===== config.mk =====
export PLATFORM = ihp-sg13g2
export DESIGN_NAME = vec2bram_writer
export DESIGN_NICKNAME = d
export VERILOG_FILES = /design/src/rtl/vec2bram_writer.sv
export SDC_FILE = /design/constraint.sdc
export NUM_CORES = 1
export LEC_CHECK = 0
export BUFFER_PORTS_ARGS = -buffer_cell sg13g2_buf_2
export CELL_PAD_IN_SITES_DETAIL_PLACEMENT = 0
export CELL_PAD_IN_SITES_GLOBAL_PLACEMENT = 1
export CORE_UTILIZATION = 40
export DETAILED_ROUTE_END_ITERATION = 10
export PLACE_DENSITY_LB_ADDON = 0.1
export RECOVER_POWER = 25
export SLEW_MARGIN = 20
export SYNTH_ARGS = -nofsm -noshare
export SYNTH_HDL_FRONTEND = slang
export SYNTH_SLANG_ARGS = --single-unit

===== constraint.sdc =====
create_clock -name clk -period 1.5 [get_ports clk]
set_input_delay 0.3 -clock clk [delete_from_list [all_inputs] [get_ports clk]]
set_output_delay 0.3 -clock clk [all_outputs]
set_load 0.02 [all_outputs]

===== src/rtl/vec2bram_writer.sv =====
// vec2bram_writer
// ---------------
// Writes a flat result vector from the PL datapath into port B of the shared
// 2048 x 32-bit block memory. Element i lands at word address BASE_ADDR + i.
// The PS reads the result through port A.
//
// Optional feature (compile-time macro VEC2BRAM_SEQNUM_EN):
//   After every complete vector, a 32-bit sequence word is written at
//   BASE_ADDR + VLEN. The first transfer after reset writes 1, and the count
//   wraps from 0xFFFFFFFF to 0. Software polls this word to know when a
//   complete, consistent vector has landed. Without the macro, that address
//   is never touched.
//
// Parameters:
//   VLEN       number of 32-bit elements (>= 1)
//   BASE_ADDR  word address of element 0 (BASE_ADDR + VLEN + 1 <= 2048)
//
// Ports:
//   clk, rst   clock; synchronous active-high reset
//   vec_in     flat vector, element i = vec_in[32*i +: 32]
//   vec_valid  vec_in holds a new vector
//   vec_ready  block can accept a vector (IDLE and not in reset)
//   busy       transfer in progress (state != IDLE)
//   done       one-cycle pulse after the last BRAM write of a transfer
//   bram_*     port B address / write data / enable / write enable (registered)
//
// Handshake: a vector is transferred on every rising edge where vec_valid and
// vec_ready are both high. vec_valid and vec_in are ignored at all other times,
// and the producer may change or drop them freely while the block is busy.

module vec2bram_writer #(
    parameter int VLEN      = 1,
    parameter int BASE_ADDR = 0
) (
    input  logic                   clk,
    input  logic                   rst,
    input  logic [32*VLEN-1:0]     vec_in,
    input  logic                   vec_valid,
    output logic                   vec_ready,
    output logic                   busy,
    output logic                   done,
    output logic [10:0]            bram_addr,
    output logic [31:0]            bram_din,
    output logic                   bram_en,
    output logic                   bram_we
);

    localparam int IW = $clog2(VLEN + 1);
    localparam logic [IW-1:0] LAST_IDX = IW'(VLEN - 1);

`ifdef VEC2BRAM_SEQNUM_EN
    typedef enum logic [1:0] {IDLE = 2'd0, WRITE = 2'd1, DONE = 2'd2, SEQ = 2'd3} state_t;
`else
    typedef enum logic [1:0] {IDLE = 2'd0, WRITE = 2'd1, DONE = 2'd2} state_t;
`endif

    state_t state;
    state_t next_state;

    // The shadow holds the words that have not been driven yet, with the next
    // one in bits [31:0]. Word 0 goes straight from vec_in to bram_din at the
    // accepting edge, so the shadow is loaded with the remaining words only.
    logic [32*VLEN-1:0] shadow;
    logic [IW-1:0]      idx;     // index of the word currently on the port
    logic               accept;
    logic               last_word;

`ifdef VEC2BRAM_SEQNUM_EN
    logic [31:0] seq_cnt;
`endif

    assign vec_ready = (state == IDLE) && !rst;
    assign busy      = (state != IDLE);
    assign accept    = vec_valid && vec_ready;
    assign last_word = (idx == LAST_IDX);

    // ---------------- state register ----------------
    always_ff @(posedge clk) begin
        if (rst) begin
            state <= IDLE;
        end else begin
            state <= next_state;
        end
    end

    // ---------------- next-state logic ----------------
    always_comb begin
        next_state = state;
        case (state)
            IDLE: begin
                if (accept) begin
                    next_state = WRITE;
                end
            end
            WRITE: begin
                if (last_word) begin
`ifdef VEC2BRAM_SEQNUM_EN
                    next_state = SEQ;
`else
                    next_state = DONE;
`endif
                end
            end
`ifdef VEC2BRAM_SEQNUM_EN
            SEQ:     next_state = DONE;
`endif
            DONE:    next_state = IDLE;
            default: next_state = IDLE;
        endcase
    end

    // ---------------- datapath and registered port outputs ----------------
    // The outputs for cycle n+1 are computed from the state in cycle n. As a
    // result, the word registered at the accepting edge is on the port during
    // the very next cycle.
    always_ff @(posedge clk) begin
        if (rst) begin
            bram_en   <= 1'b0;
            bram_we   <= 1'b0;
            bram_addr <= 11'd0;
            bram_din  <= 32'd0;
            done      <= 1'b0;
            idx       <= '0;
`ifdef VEC2BRAM_SEQNUM_EN
            seq_cnt   <= 32'd0;
`endif
        end else begin
            bram_en <= 1'b0;
            bram_we <= 1'b0;
            done    <= 1'b0;
            case (state)
                IDLE: begin
                    if (accept) begin
                        shadow    <= vec_in >> 32;
                        idx       <= '0;
                        bram_en   <= 1'b1;
                        bram_we   <= 1'b1;
                        bram_addr <= 11'(BASE_ADDR);
                        bram_din  <= vec_in[31:0];
                    end
                end
                WRITE: begin
                    if (!last_word) begin
                        idx       <= idx + 1'b1;
                        shadow    <= shadow >> 32;
                        bram_en   <= 1'b1;
                        bram_we   <= 1'b1;
                        bram_addr <= 11'(BASE_ADDR + 32'(idx) + 1);
                        bram_din  <= shadow[31:0];
                    end else begin
`ifdef VEC2BRAM_SEQNUM_EN
                        bram_en   <= 1'b1;
                        bram_we   <= 1'b1;
                        bram_addr <= 11'(BASE_ADDR + VLEN);
                        bram_din  <= seq_cnt + 32'd1;
                        seq_cnt   <= seq_cnt + 32'd1;
`else
                        done      <= 1'b1;
`endif
                    end
                end
`ifdef VEC2BRAM_SEQNUM_EN
                SEQ: begin
                    done <= 1'b1;
                end
`endif
                default: begin
                end
            endcase
        end
    end

endmodule

### Word-level counts from Yosys, hierarchy flattened

Cells that the tools add are included.

| cells by class | value |
|---|---|
| add/sub/neg operators | 2 |
| equal/unequal tests | 4 |
| multiplexer cells | 19 |
| bitwise operators | 2 |
| reductions and logical operators | 11 |

Operators by type and width:

| cell | number |
|---|---|
| $mux W32 | 4 |
| $pmux W32 S2 | 2 |
| $mux W11 | 2 |
| $pmux W11 S2 | 1 |
| $ne A2 B2 Y1 const B | 3 |
| $mux W1 | 5 |
| $mux W2 | 2 |
| $pmux W1 S2 | 2 |
| $pmux W2 S2 | 1 |
| $reduce_and A2 Y1 | 2 |
| $reduce_and A4 Y1 | 1 |
| $reduce_bool A2 Y1 | 2 |
| $reduce_and A3 Y1 | 1 |
| $add A1 B1 Y2 const B | 1 |
| $eq A2 B1 Y1 const B | 1 |
| $logic_and A1 B1 Y1 | 2 |
| $logic_not A2 Y1 | 1 |
| $not A1 Y1 | 2 |
| $reduce_or A2 Y1 | 1 |
| $add A1 B1 Y1 const B | 1 |
| $logic_not A1 Y1 | 1 |

| word-level totals | value |
|---|---|
| bits in registers | 80 |
| input bits | 35 |
| output and inout bits | 48 |

### Depth between registers and ports, before layout

Gate-level depths: netlist of run 1.

| depth | value |
|---|---|
| depth after elaboration | 5 |
| gate-level depth with buffers | 6 |
| gate-level depth less buffers | 4 |

### Worst setup path after synthesis of run 1

No wires, ideal clock.

| timing path | value |
|---|---|
| path type | register to output |
| start | reg state[1] |
| end | out vec_ready |
| arrival time | 0.605 ns |
| data required time | 1.200 ns |
| setup slack | 0.595 ns |
| cell stages (with the launch flop) | 6 |
| path buffers | 2 |
| cell sequence | dfrbpq_1 nor2_2 buf_8 inv_8 buf_8 nor2_1 |

| on the way | value |
|---|---|
| cells in the longest elaborated chain, start to end | 2 |

Ends and longest elaborated chain:

| what | RTL line | text |
|---|---|---|
| start: declaration | 57 | `state_t state;` |
| start signal: assignment | 82 | `state <= next_state;` |
| $logic_not A2 Y1 | 72 | `assign vec_ready = (state == IDLE) && !rst;` |
| $logic_and A1 B1 Y1 | 72 |  |
| end: declaration | 39 | `output logic vec_ready,` |

Every way passes these cells.

### Worst setup path in the final report of run 1

Ends and elaborated chain as after synthesis.

==> results of run 1 <==
[flip-flops by register name (all words and copies together), names as in the netlist]
name / count
state: 2
bram_we: 1
bram_addr: 1
bram_din: 32
done: 1
[routing by layer]
layer / share of wire, % / global-route usage [%] / vias up
Metal1: - / - / 840
Metal2: 52 / 15.85 / 669
Metal3: 48 / 10.61 / 6
Metal4: 0.13 / 0 / 0
Metal5: 0 / 0 / -
[cell families after synthesis]
kind of cell / count (synthesis)
other: 2
flip-flops: 37
buffers and inverters: 32
AND/OR/NAND/NOR: 39
AO/OA/AOI/OAI: 65
[stage by stage]
stage | instance area, um2 | utilization (%)
floorplan | 3524 | -
global placement | 3970 | 51.42
detailed placement | 3970 | 51.42
CTS | 4117 | 53.33
global route | 4088 | 52.95
finish | 4088 | 52.95
[layout make-up]
type | count | area (um2)
clock inverter | 3 | 16.33
tie | 47 | 341.1
inverter | 3 | 30.84
clock buffer | 9 | 130.6
multi-input combinational | 104 | 943.5
fill | 480 | 3632
sequential | 37 | 1813
timing repair buffer | 98 | 812.9
[final timing paths]
path / cells past startpoint / endpoint
worst min register to register: 2 / bram_addr[0]
worst max-delay path: 4 / vec_ready
worst min-delay path: 3 / bram_din[15]
worst max register to register: 6 / bram_din[11]
[cells in the final DEF (no fill, tap or decap), drive strengths merged]
master,n
o21ai,32
nor2,2
a21oi,33
nor3,4
tiehi,37
dfrbpq,37
tielo,10
inv,6
nand2b,1
buf,107
nand3,32
[worst max-delay path: cells and delay by family (launching register included)]
| kind | cells | cell delay, ps |
|---|---|---|
| flops | 1 | 200 |
| simple gates | 2 | 270 |
| buf+inv | 2 | 170 |
[power by group through the flow]
stage | Combinational [uW] | Clock (uW) | Sequential [uW]
6_report | 238 | 452 | 1420
5_1_grt | 267 | 507 | 1420
4_1_cts | 244 | 465 | 1420
3_5_place_dp | 243 | 0 | 1430
3_3_place_gp | 243 | 0 | 1430
2_1_floorplan | 151 | 0 | 1460
==> reports/metrics.yaml, run 1 <==
outcome:
  status: "complete, no violations"
die:
  die_h_um: 124.4
  num_rows: 23
  initial_core_util_pct: 41.41
  die_area_um2: 15480
  ioPinCount: 83
  core_region_area_um2: 7720
  taps: 0
  die_x_um: 124.4
logic_synthesis:
  synthTopCellsByArea: "dfrbpq_1, a21oi_1, nand3_1"
  synth_flop_cell: "dfrbpq_1"
  synth_cell_types: 16
  yosysSeqAreaShare_pct: 56.70
  postSynthAreaPerCell_um2: 18.27
  synth-simple-area-share_pct: 11.07
  netlist_instances: 175
  synth_area_um2: 3197
  synth_compound_area_share_pct: 18.44
  yosys.cell_count.top_type: "dfrbpq_1"
  ys_warn_count: 1
  synth_comb_area_leader: "compound AO/OA/AOI/OAI gates"
  ys_ff_latch: 37
  synth.top_cell.area_share_pct: 56.70
  synth_xor_area_share_pct: 0
  yosys.area.top_type: "dfrbpq_1"
  synth.area.mux_share_pct: 0
  netlist_top_cells_count: "dfrbpq_1, a21oi_1, nand3_1, o21ai_1, buf_1"
sta:
  tightest_slew_ps: 235.0
  fin_ws_ps: 326.6
  period_needed_ps: 1173
  hold_violations: 0
  max_slew_margin_pct: 90.63
  post-route-period-util_pct: 78.22
  fin_worst_skew_ps: 2.930
  fmax_ghz: 0.8522
  hold_slack_ps: 244.9
  setup_viol: 0
  setup_total_negative_slack_ps: 0
  rsz0062_at_grt: "no"
  drv_fanout: 0
  slew_violations: 0
critical_path:
  crit_start: "state[1]"
  required_ps: 1200
  max_stage_delay_ps: 200
  end_kind: "primary output"
  slowest_stage: "dfrbpq_1"
  worstPathMaxFanout: 8
  crit_arrival_ps: 870
  critPathLaunchType: "flop"
  worstPathCellList: "nor2_2 -> inv_8 -> nor2_1 -> buf_2"
  reg2reg_setup_slack_ps: 380
  r2r-start: "state[1]"
  critPathKind: "flop to primary output"
place:
  post-place-ws_ps: 399.2
  io_buffers: 72
  post-dp-hpwl_um: 5673
  gp_congestion: 0.5275
  place_inst: 289
run:
  maxCapViolCount: 0
global_route:
  antenna_found_initial: 0
  grt_pass1_wl_um: 10960
  grt_usage_pct: 6.456
  grt.overflow.total: 0
  grt_max_degree: 9
  grt_pass1_vias: 1686
drt:
  drc_errors: 0
  detail_route.vias_per_cell: 5.033
  postRouteAntennaNets: 0
  drt-metal2-wl_um: 3606
  drt-total-wl_um: 6940
  vias: 1515
  wl_metal4_um: 9
  drt_first_pass_iters: 4
  drt_iter0_drc: 100
  wl_metal3_um: 3324
  avgRoutedWirePerCell_um: 23.06
clock_network:
  postCtsSetupRepairBufs: 0
  cts_inserted_buffers: 9
  ctsHoldBuffers: 0
  cts_tree: "built"
  clock_sinks: 37
  cts-root-buf: "buf_4"
  clkLatencyLatePin_ps: 220
  cts_repair_resize_count: 0
  cts_buffer_depth: 2
  cts.clk_slew.worst_paths_ps: 40
  htreeDepth: 3
power_and_ir_drop:
  power.density_nw_per_um2: 515.5
  peakVddDrop_mv: 4.964
  total_power_uw: 2107
  combPwrFrac_pct: 11.3
  netSwitchingPower_uw: 398.6
  share_seq_of_total_power_pct: 67.3
  pwr-share-clk_pct: 21.5
  p_leak_uw: 0.2392
  switching_share_pct: 18.91
  p_int_uw: 1708
cells_and_area:
  areaGrowthSynthToFinish_pct: 27.87
  drive_gt1_share_pct: 22.59
  finalNonFillerCells: 301
  diodes: 0
  nets: 335
min_path:
  hold_path_class: "input pin to flop"
  min-delay-start: "vec_in[15]"
Power figures use the tool's default switching activity.
==> run 2: changes to the inputs <==
--- a/config.mk
+++ b/config.mk
@@ -5,10 +5,11 @@
 export SDC_FILE = /design/constraint.sdc
 export NUM_CORES = 1
 export LEC_CHECK = 0
+export ABC_AREA = 1
 export BUFFER_PORTS_ARGS = -buffer_cell sg13g2_buf_2
 export CELL_PAD_IN_SITES_DETAIL_PLACEMENT = 0
 export CELL_PAD_IN_SITES_GLOBAL_PLACEMENT = 1
-export CORE_UTILIZATION = 40
+export CORE_UTILIZATION = 34
 export DETAILED_ROUTE_END_ITERATION = 10
 export PLACE_DENSITY_LB_ADDON = 0.1
 export RECOVER_POWER = 25
==> constraint.sdc (replaced) <==
create_clock -name clk -period 1 [get_ports clk]
set_input_delay 0.2 -clock clk [delete_from_list [all_inputs] [get_ports clk]]
set_output_delay 0.2 -clock clk [all_outputs]
set_load 0.02 [all_outputs]
==> reports/metrics.yaml, run 2 <==
outcome:
  status: "complete, no violations"
global_route:
  grt_usage_pct: 5.190
  antenna_found_initial: 0
  grt_pass1_vias: 1764
  grt_pass1_wl_um: 10870
  grt.overflow.total: 0
  grt_max_degree: 9
drt:
  drc_errors: 0
  detail_route.vias_per_cell: 4.292
  postRouteAntennaNets: 0
  vias: 1541
  avgRoutedWirePerCell_um: 19.29
  drt_iter0_drc: 34
  wl_metal3_um: 3198
  drt-total-wl_um: 6924
  drt_first_pass_iters: 4
  drt-metal2-wl_um: 3721
  wl_metal4_um: 5
die:
  die_x_um: 137.9
  taps: 0
  ioPinCount: 83
  die_h_um: 137.9
  num_rows: 26
  core_region_area_um2: 10050
  die_area_um2: 19010
  initial_core_util_pct: 35.81
critical_path:
  end_kind: "primary output"
  cp_num_buf_inv: 2
  max_stage_delay_ps: 190
  r2r_cells: 7
  r2r-start: "state[0]"
  critPathTopFamily: "flip-flops"
  worstPathCellList: "nor2_2 -> nand2_2 -> inv_1 -> buf_2"
  worstPathMaxFanout: 3
  crit_start: "state[0]"
  reg2reg_to: "bram_din[9]"
  reg2reg_setup_slack_ps: 100
  critPathKind: "flop to primary output"
  required_ps: 800
  critPathLaunchType: "flop"
  slowest_stage: "dfrbpq_1"
  crit_arrival_ps: 710
logic_synthesis:
  netlist_top_cells_count: "nand2_1, dfrbpq_1, nor2b_1, nand2_2, nand3_1"
  yosys.area.top_type: "dfrbpq_1"
  postSynthAreaPerCell_um2: 15.31
  netlist_instances: 235
  synth_cell_types: 19
  ys_ff_latch: 37
  synthTopCellsByArea: "dfrbpq_1, nand2_1, nor2b_1"
  yosysSeqAreaShare_pct: 50.38
  synth_flop_cell: "dfrbpq_1"
  synth_area_um2: 3598
  ys_warn_count: 1
  yosys.cell_count.top_type: "nand2_1"
  synth.top_cell.area_share_pct: 50.38
power_and_ir_drop:
  combPwrFrac_pct: 13.3
  switching_share_pct: 18.92
  p_int_uw: 2640
  p_leak_uw: 0.3560
  pwr-share-clk_pct: 20.8
  total_power_uw: 3257
  share_seq_of_total_power_pct: 65.9
  power.density_nw_per_um2: 718.3
  netSwitchingPower_uw: 616.1
  peakVddDrop_mv: 4.232
place:
  gp_congestion: 0.5024
  io_buffers: 72
  post-dp-hpwl_um: 5595
cells_and_area:
  drive_gt1_share_pct: 27.58
  areaGrowthSynthToFinish_pct: 26.02
  nets: 393
  layout_commonest_cell: "nand2_1"
  top_regs: "bram_din: 32 flops, state: 2 flops"
  fin_util_pct: 45.12
  diodes: 0
  regMostFlops: "bram_din"
  largest_register_ffs: 32
  final_cell_mix: "nand2_1, buf_2, dfrbpq_1, tiehi, nor2b_1"
clock_network:
  clkLatencyLatePin_ps: 220
  cts-root-buf: "buf_4"
  clock_sinks: 37
  cts.clk_slew.worst_paths_ps: 40
  cts_tree: "built"
  cts_inserted_buffers: 9
  htreeDepth: 3
  cts_buffer_depth: 2
sta:
  slew_violations: 0
  fmax_ghz: 1.094
  tightest_slew_ps: 211.8
  max_slew_margin_pct: 91.55
  post-route-period-util_pct: 91.39
  setup_total_negative_slack_ps: 0
  fin_worst_skew_ps: 3.487
  hold_violations: 0
  setup_viol: 0
  rsz0062_at_grt: "yes"
  period_needed_ps: 913.9
  drv_fanout: 0
min_path:
  holdPathEnd: "done"
  whs_path_depth: 2
  min-delay-start: "rst"
  hold_path_class: "input pin to flop"
run:
  maxCapViolCount: 0
## run 2: cell families (layout without fill, tap and decap cells)
kind of cell	Yosys count	after routing	synth area share, %
buffers and inverters	44	123	13.51
flip-flops	37	37	50.38
other	2	47	0.4034
AND/OR/NAND/NOR	152	152	35.70
## run 2: layout make-up
type | count | area [um2]
tie | 47 | 341.1
inverter | 19 | 107.1
multi-input combinational | 152 | 1285
clock buffer | 9 | 130.6
sequential | 37 | 1813
timing repair buffer | 92 | 841.9
clock inverter | 3 | 16.33
fill | 679 | 5514
## run 2: how the worst max path moves through the flow
stage,slack [ps],cells after the start,end
floorplan,240,7,bram_din[2]
global placement,40,8,bram_din[0]
detailed placement,20,7,bram_din[10]
CTS,60,4,vec_ready
global route,-4,6,bram_din[10]
finish,90,4,vec_ready
## run 2: repair_timing
action,CTS,global route
hold buffers,0,0
endpoints found under the setup margin,0,5
setup buffers,0,0
gates resized for setup,0,1
hold endpoints to repair,0,0
## run 2: per-layer routing
layer   global-route usage, %  share of wire [%]
Metal2                  12.60                 54
Metal3                  8.631                 46
Metal4                      0              0.072
Metal5                      0                  0
## run 2: power by group through the flow
stage / combinational [uW] / sequential, uW / clock (uW)
2_1_floorplan: 267 / 2220 / 0
3_3_place_gp: 447 / 2170 / 0
3_5_place_dp: 447 / 2170 / 0
4_1_cts: 449 / 2150 / 716
5_1_grt: 489 / 2150 / 782
6_report: 434 / 2150 / 678
## run 2: stage by stage
stage,hold WS [ps],instances,setup WS [ps],cell area (um2)
finish,119.4,359,86.09,4534
global route,103.1,359,-3.701,4534
CTS,105.9,359,64.41,4561
detailed placement,276.6,347,18.42,4414
global placement,273.0,347,40.03,4414
floorplan,255.9,280,237.4,3925
==> run 3: changes to the inputs <==
--- a/config.mk
+++ b/config.mk
@@ -9,7 +9,7 @@
 export BUFFER_PORTS_ARGS = -buffer_cell sg13g2_buf_2
 export CELL_PAD_IN_SITES_DETAIL_PLACEMENT = 0
 export CELL_PAD_IN_SITES_GLOBAL_PLACEMENT = 1
-export CORE_UTILIZATION = 34
+export CORE_UTILIZATION = 38
 export DETAILED_ROUTE_END_ITERATION = 10
 export PLACE_DENSITY_LB_ADDON = 0.1
 export RECOVER_POWER = 25
==> constraint.sdc (replaced) <==
create_clock -name clk -period 0.85 [get_ports clk]
set_input_delay 0.17 -clock clk [delete_from_list [all_inputs] [get_ports clk]]
set_output_delay 0.17 -clock clk [all_outputs]
set_load 0.02 [all_outputs]
==> reports/metrics.yaml, run 3 (synthesized netlist as in run 2, its figures left out) <==
sta:
  rsz0062_at_grt: "yes"
  setup_viol: 34
  period_needed_ps: 965.9
  fmax_ghz: 1.035
  post-route-period-util_pct: 113.6
  hold_violations: 0
  tightest_slew_ps: 205.7
  fin_ws_ps: -115.9
  fin_worst_skew_ps: 2.159
  max_slew_margin_pct: 91.80
  hold_slack_ps: 75.03
  drv_fanout: 0
  slew_violations: 0
power_and_ir_drop:
  p_int_uw: 3220
  netSwitchingPower_uw: 793.0
  total_power_uw: 4013
  share_seq_of_total_power_pct: 62.9
  switching_share_pct: 19.76
  peakVddDrop_mv: 9.046
  power.density_nw_per_um2: 783.1
  p_leak_uw: 0.2833
  combPwrFrac_pct: 16.7
  pwr-share-clk_pct: 20.3
critical_path:
  crit_arrival_ps: 1070
  critPathKind: "flop to flop"
  r2r-start: "state[0]"
  crit_start: "state[0]"
  worst-path-stages: 8
  slowest_stage: "dfrbpq_2"
  end_kind: "flop"
  critPathLaunchType: "flop"
  max_stage_delay_ps: 190
  crit_top_cell: "nand2_2"
  r2r_cells: 8
  cp_num_buf_inv: 3
  required_ps: 950
  cp-endpoint: "bram_din[3]"
  reg2reg_setup_slack_ps: -120
  reg2reg_to: "bram_din[3]"
  worstPathMaxFanout: 5
  critPathTopFamily: "simple AND/OR/NAND/NOR gates"
  worstPathCellList: "nor2_2 -> buf_1 -> nand3_1 -> buf_4 -> buf_8 -> nand2_2 -> nand2_2 -> nor2b_1"
drt:
  postRouteAntennaNets: 0
  vias: 1629
  detail_route.vias_per_cell: 4.356
  drt_first_pass_iters: 4
  avgRoutedWirePerCell_um: 19.61
  drt_iter0_drc: 44
  drc_errors: 0
  drt-total-wl_um: 7333
clock_network:
  cts_tree: "built"
  clkLatencyLatePin_ps: 230
  cts_buffer_depth: 2
  cts_inserted_buffers: 9
  cts.clk_slew.worst_paths_ps: 40
  htreeDepth: 3
  ctsHoldBuffers: 0
  cts-root-buf: "buf_4"
  clock_sinks: 37
die:
  taps: 0
  core_region_area_um2: 9163
  ioPinCount: 83
  num_rows: 25
  die_area_um2: 17500
  die_x_um: 132.3
  die_h_um: 132.3
  initial_core_util_pct: 39.27
run:
  maxCapViolCount: 0
outcome:
  violations: "negative setup slack"
  status: "complete, but fails checks"
global_route:
  grt.overflow.total: 0
  grt_pass1_vias: 1850
  grt_max_degree: 9
  antenna_found_initial: 0
  grt_pass1_wl_um: 11350
  grt_usage_pct: 5.997
cells_and_area:
  final_area_um2: 5124
  final_cell_mix: "buf_2, nand2_2, tiehi"
  drive_gt1_share_pct: 46.26
  largest_register_ffs: 32
  num-fill-cells: 553
  nets: 408
  areaGrowthSynthToFinish_pct: 42.41
  top_regs: "bram_din: 32 flops, state: 2 flops"
  regMostFlops: "bram_din"
  diodes: 0
  layout_commonest_cell: "buf_2"
place:
  io_buffers: 72
  gp_congestion: 0.4994
  post-dp-hpwl_um: 5666
  placed_cell_area_um2: 4523
min_path:
  hold_path_class: "input pin to flop"
  min-delay-start: "rst"
run 3: cell type report:
cell class / instances / area [um2] / area share, %
sequential: 37 / 1816 / 35.45
multi-input combinational: 152 / 1426 / 27.83
timing repair buffer: 107 / 1283 / 25.04
tie: 47 / 341.1 / 6.657
clock buffer: 9 / 130.6 / 2.550
inverter: 19 / 110.7 / 2.160
clock inverter: 3 / 16.33 / 0.3187
run 3: how the worst min path moves through the flow:
stage / end / slack, ps / cells past startpoint
after floorplan: done / 230 / 1
after global placement: bram_addr[0] / 270 / 1
after detailed placement: bram_addr[0] / 280 / 1
after CTS: state[1] / 70 / 2
after global routing: done / 50 / 2
final: state[1] / 80 / 2
run 3: timing repair:
item | in CTS | in global routing
gates resized for setup | 17 | 49
setup buffers | 4 | 4
endpoints found under the hold margin | 0 | 0
pin swaps | 2 | 2
setup endpoints to repair | 8 | 35
run 3: power by group through the flow:
stage	Clock (uW)	Combinational, uW	Sequential, uW
floorplan	0	314	2610
global placement	0	548	2550
detailed placement	0	551	2550
CTS	850	595	2520
global route	926	735	2530
finish	816	671	2530
run 3: metrics by stage:
stage	utilization (%)	TNS, ps	setup WS [ps]	std cells
3_3_place_gp	49.29	-20.78	-7.323	353
4_1_cts	52.59	-1933	-78.21	370
2_1_floorplan	-	0	94.81	280
6_report	55.92	-2842	-115.9	374
5_1_grt	55.92	-4796	-175.0	374
3_5_place_dp	49.37	-1093	-141.4	354
run 3: metal layers:
metal	track usage, %	vias to the layer above	routed length (um)
Metal3	9.905	6	3263
Metal4	0	0	15
Metal5	0	-	0
Metal2	14.64	673	4053
Metal1	-	950	-
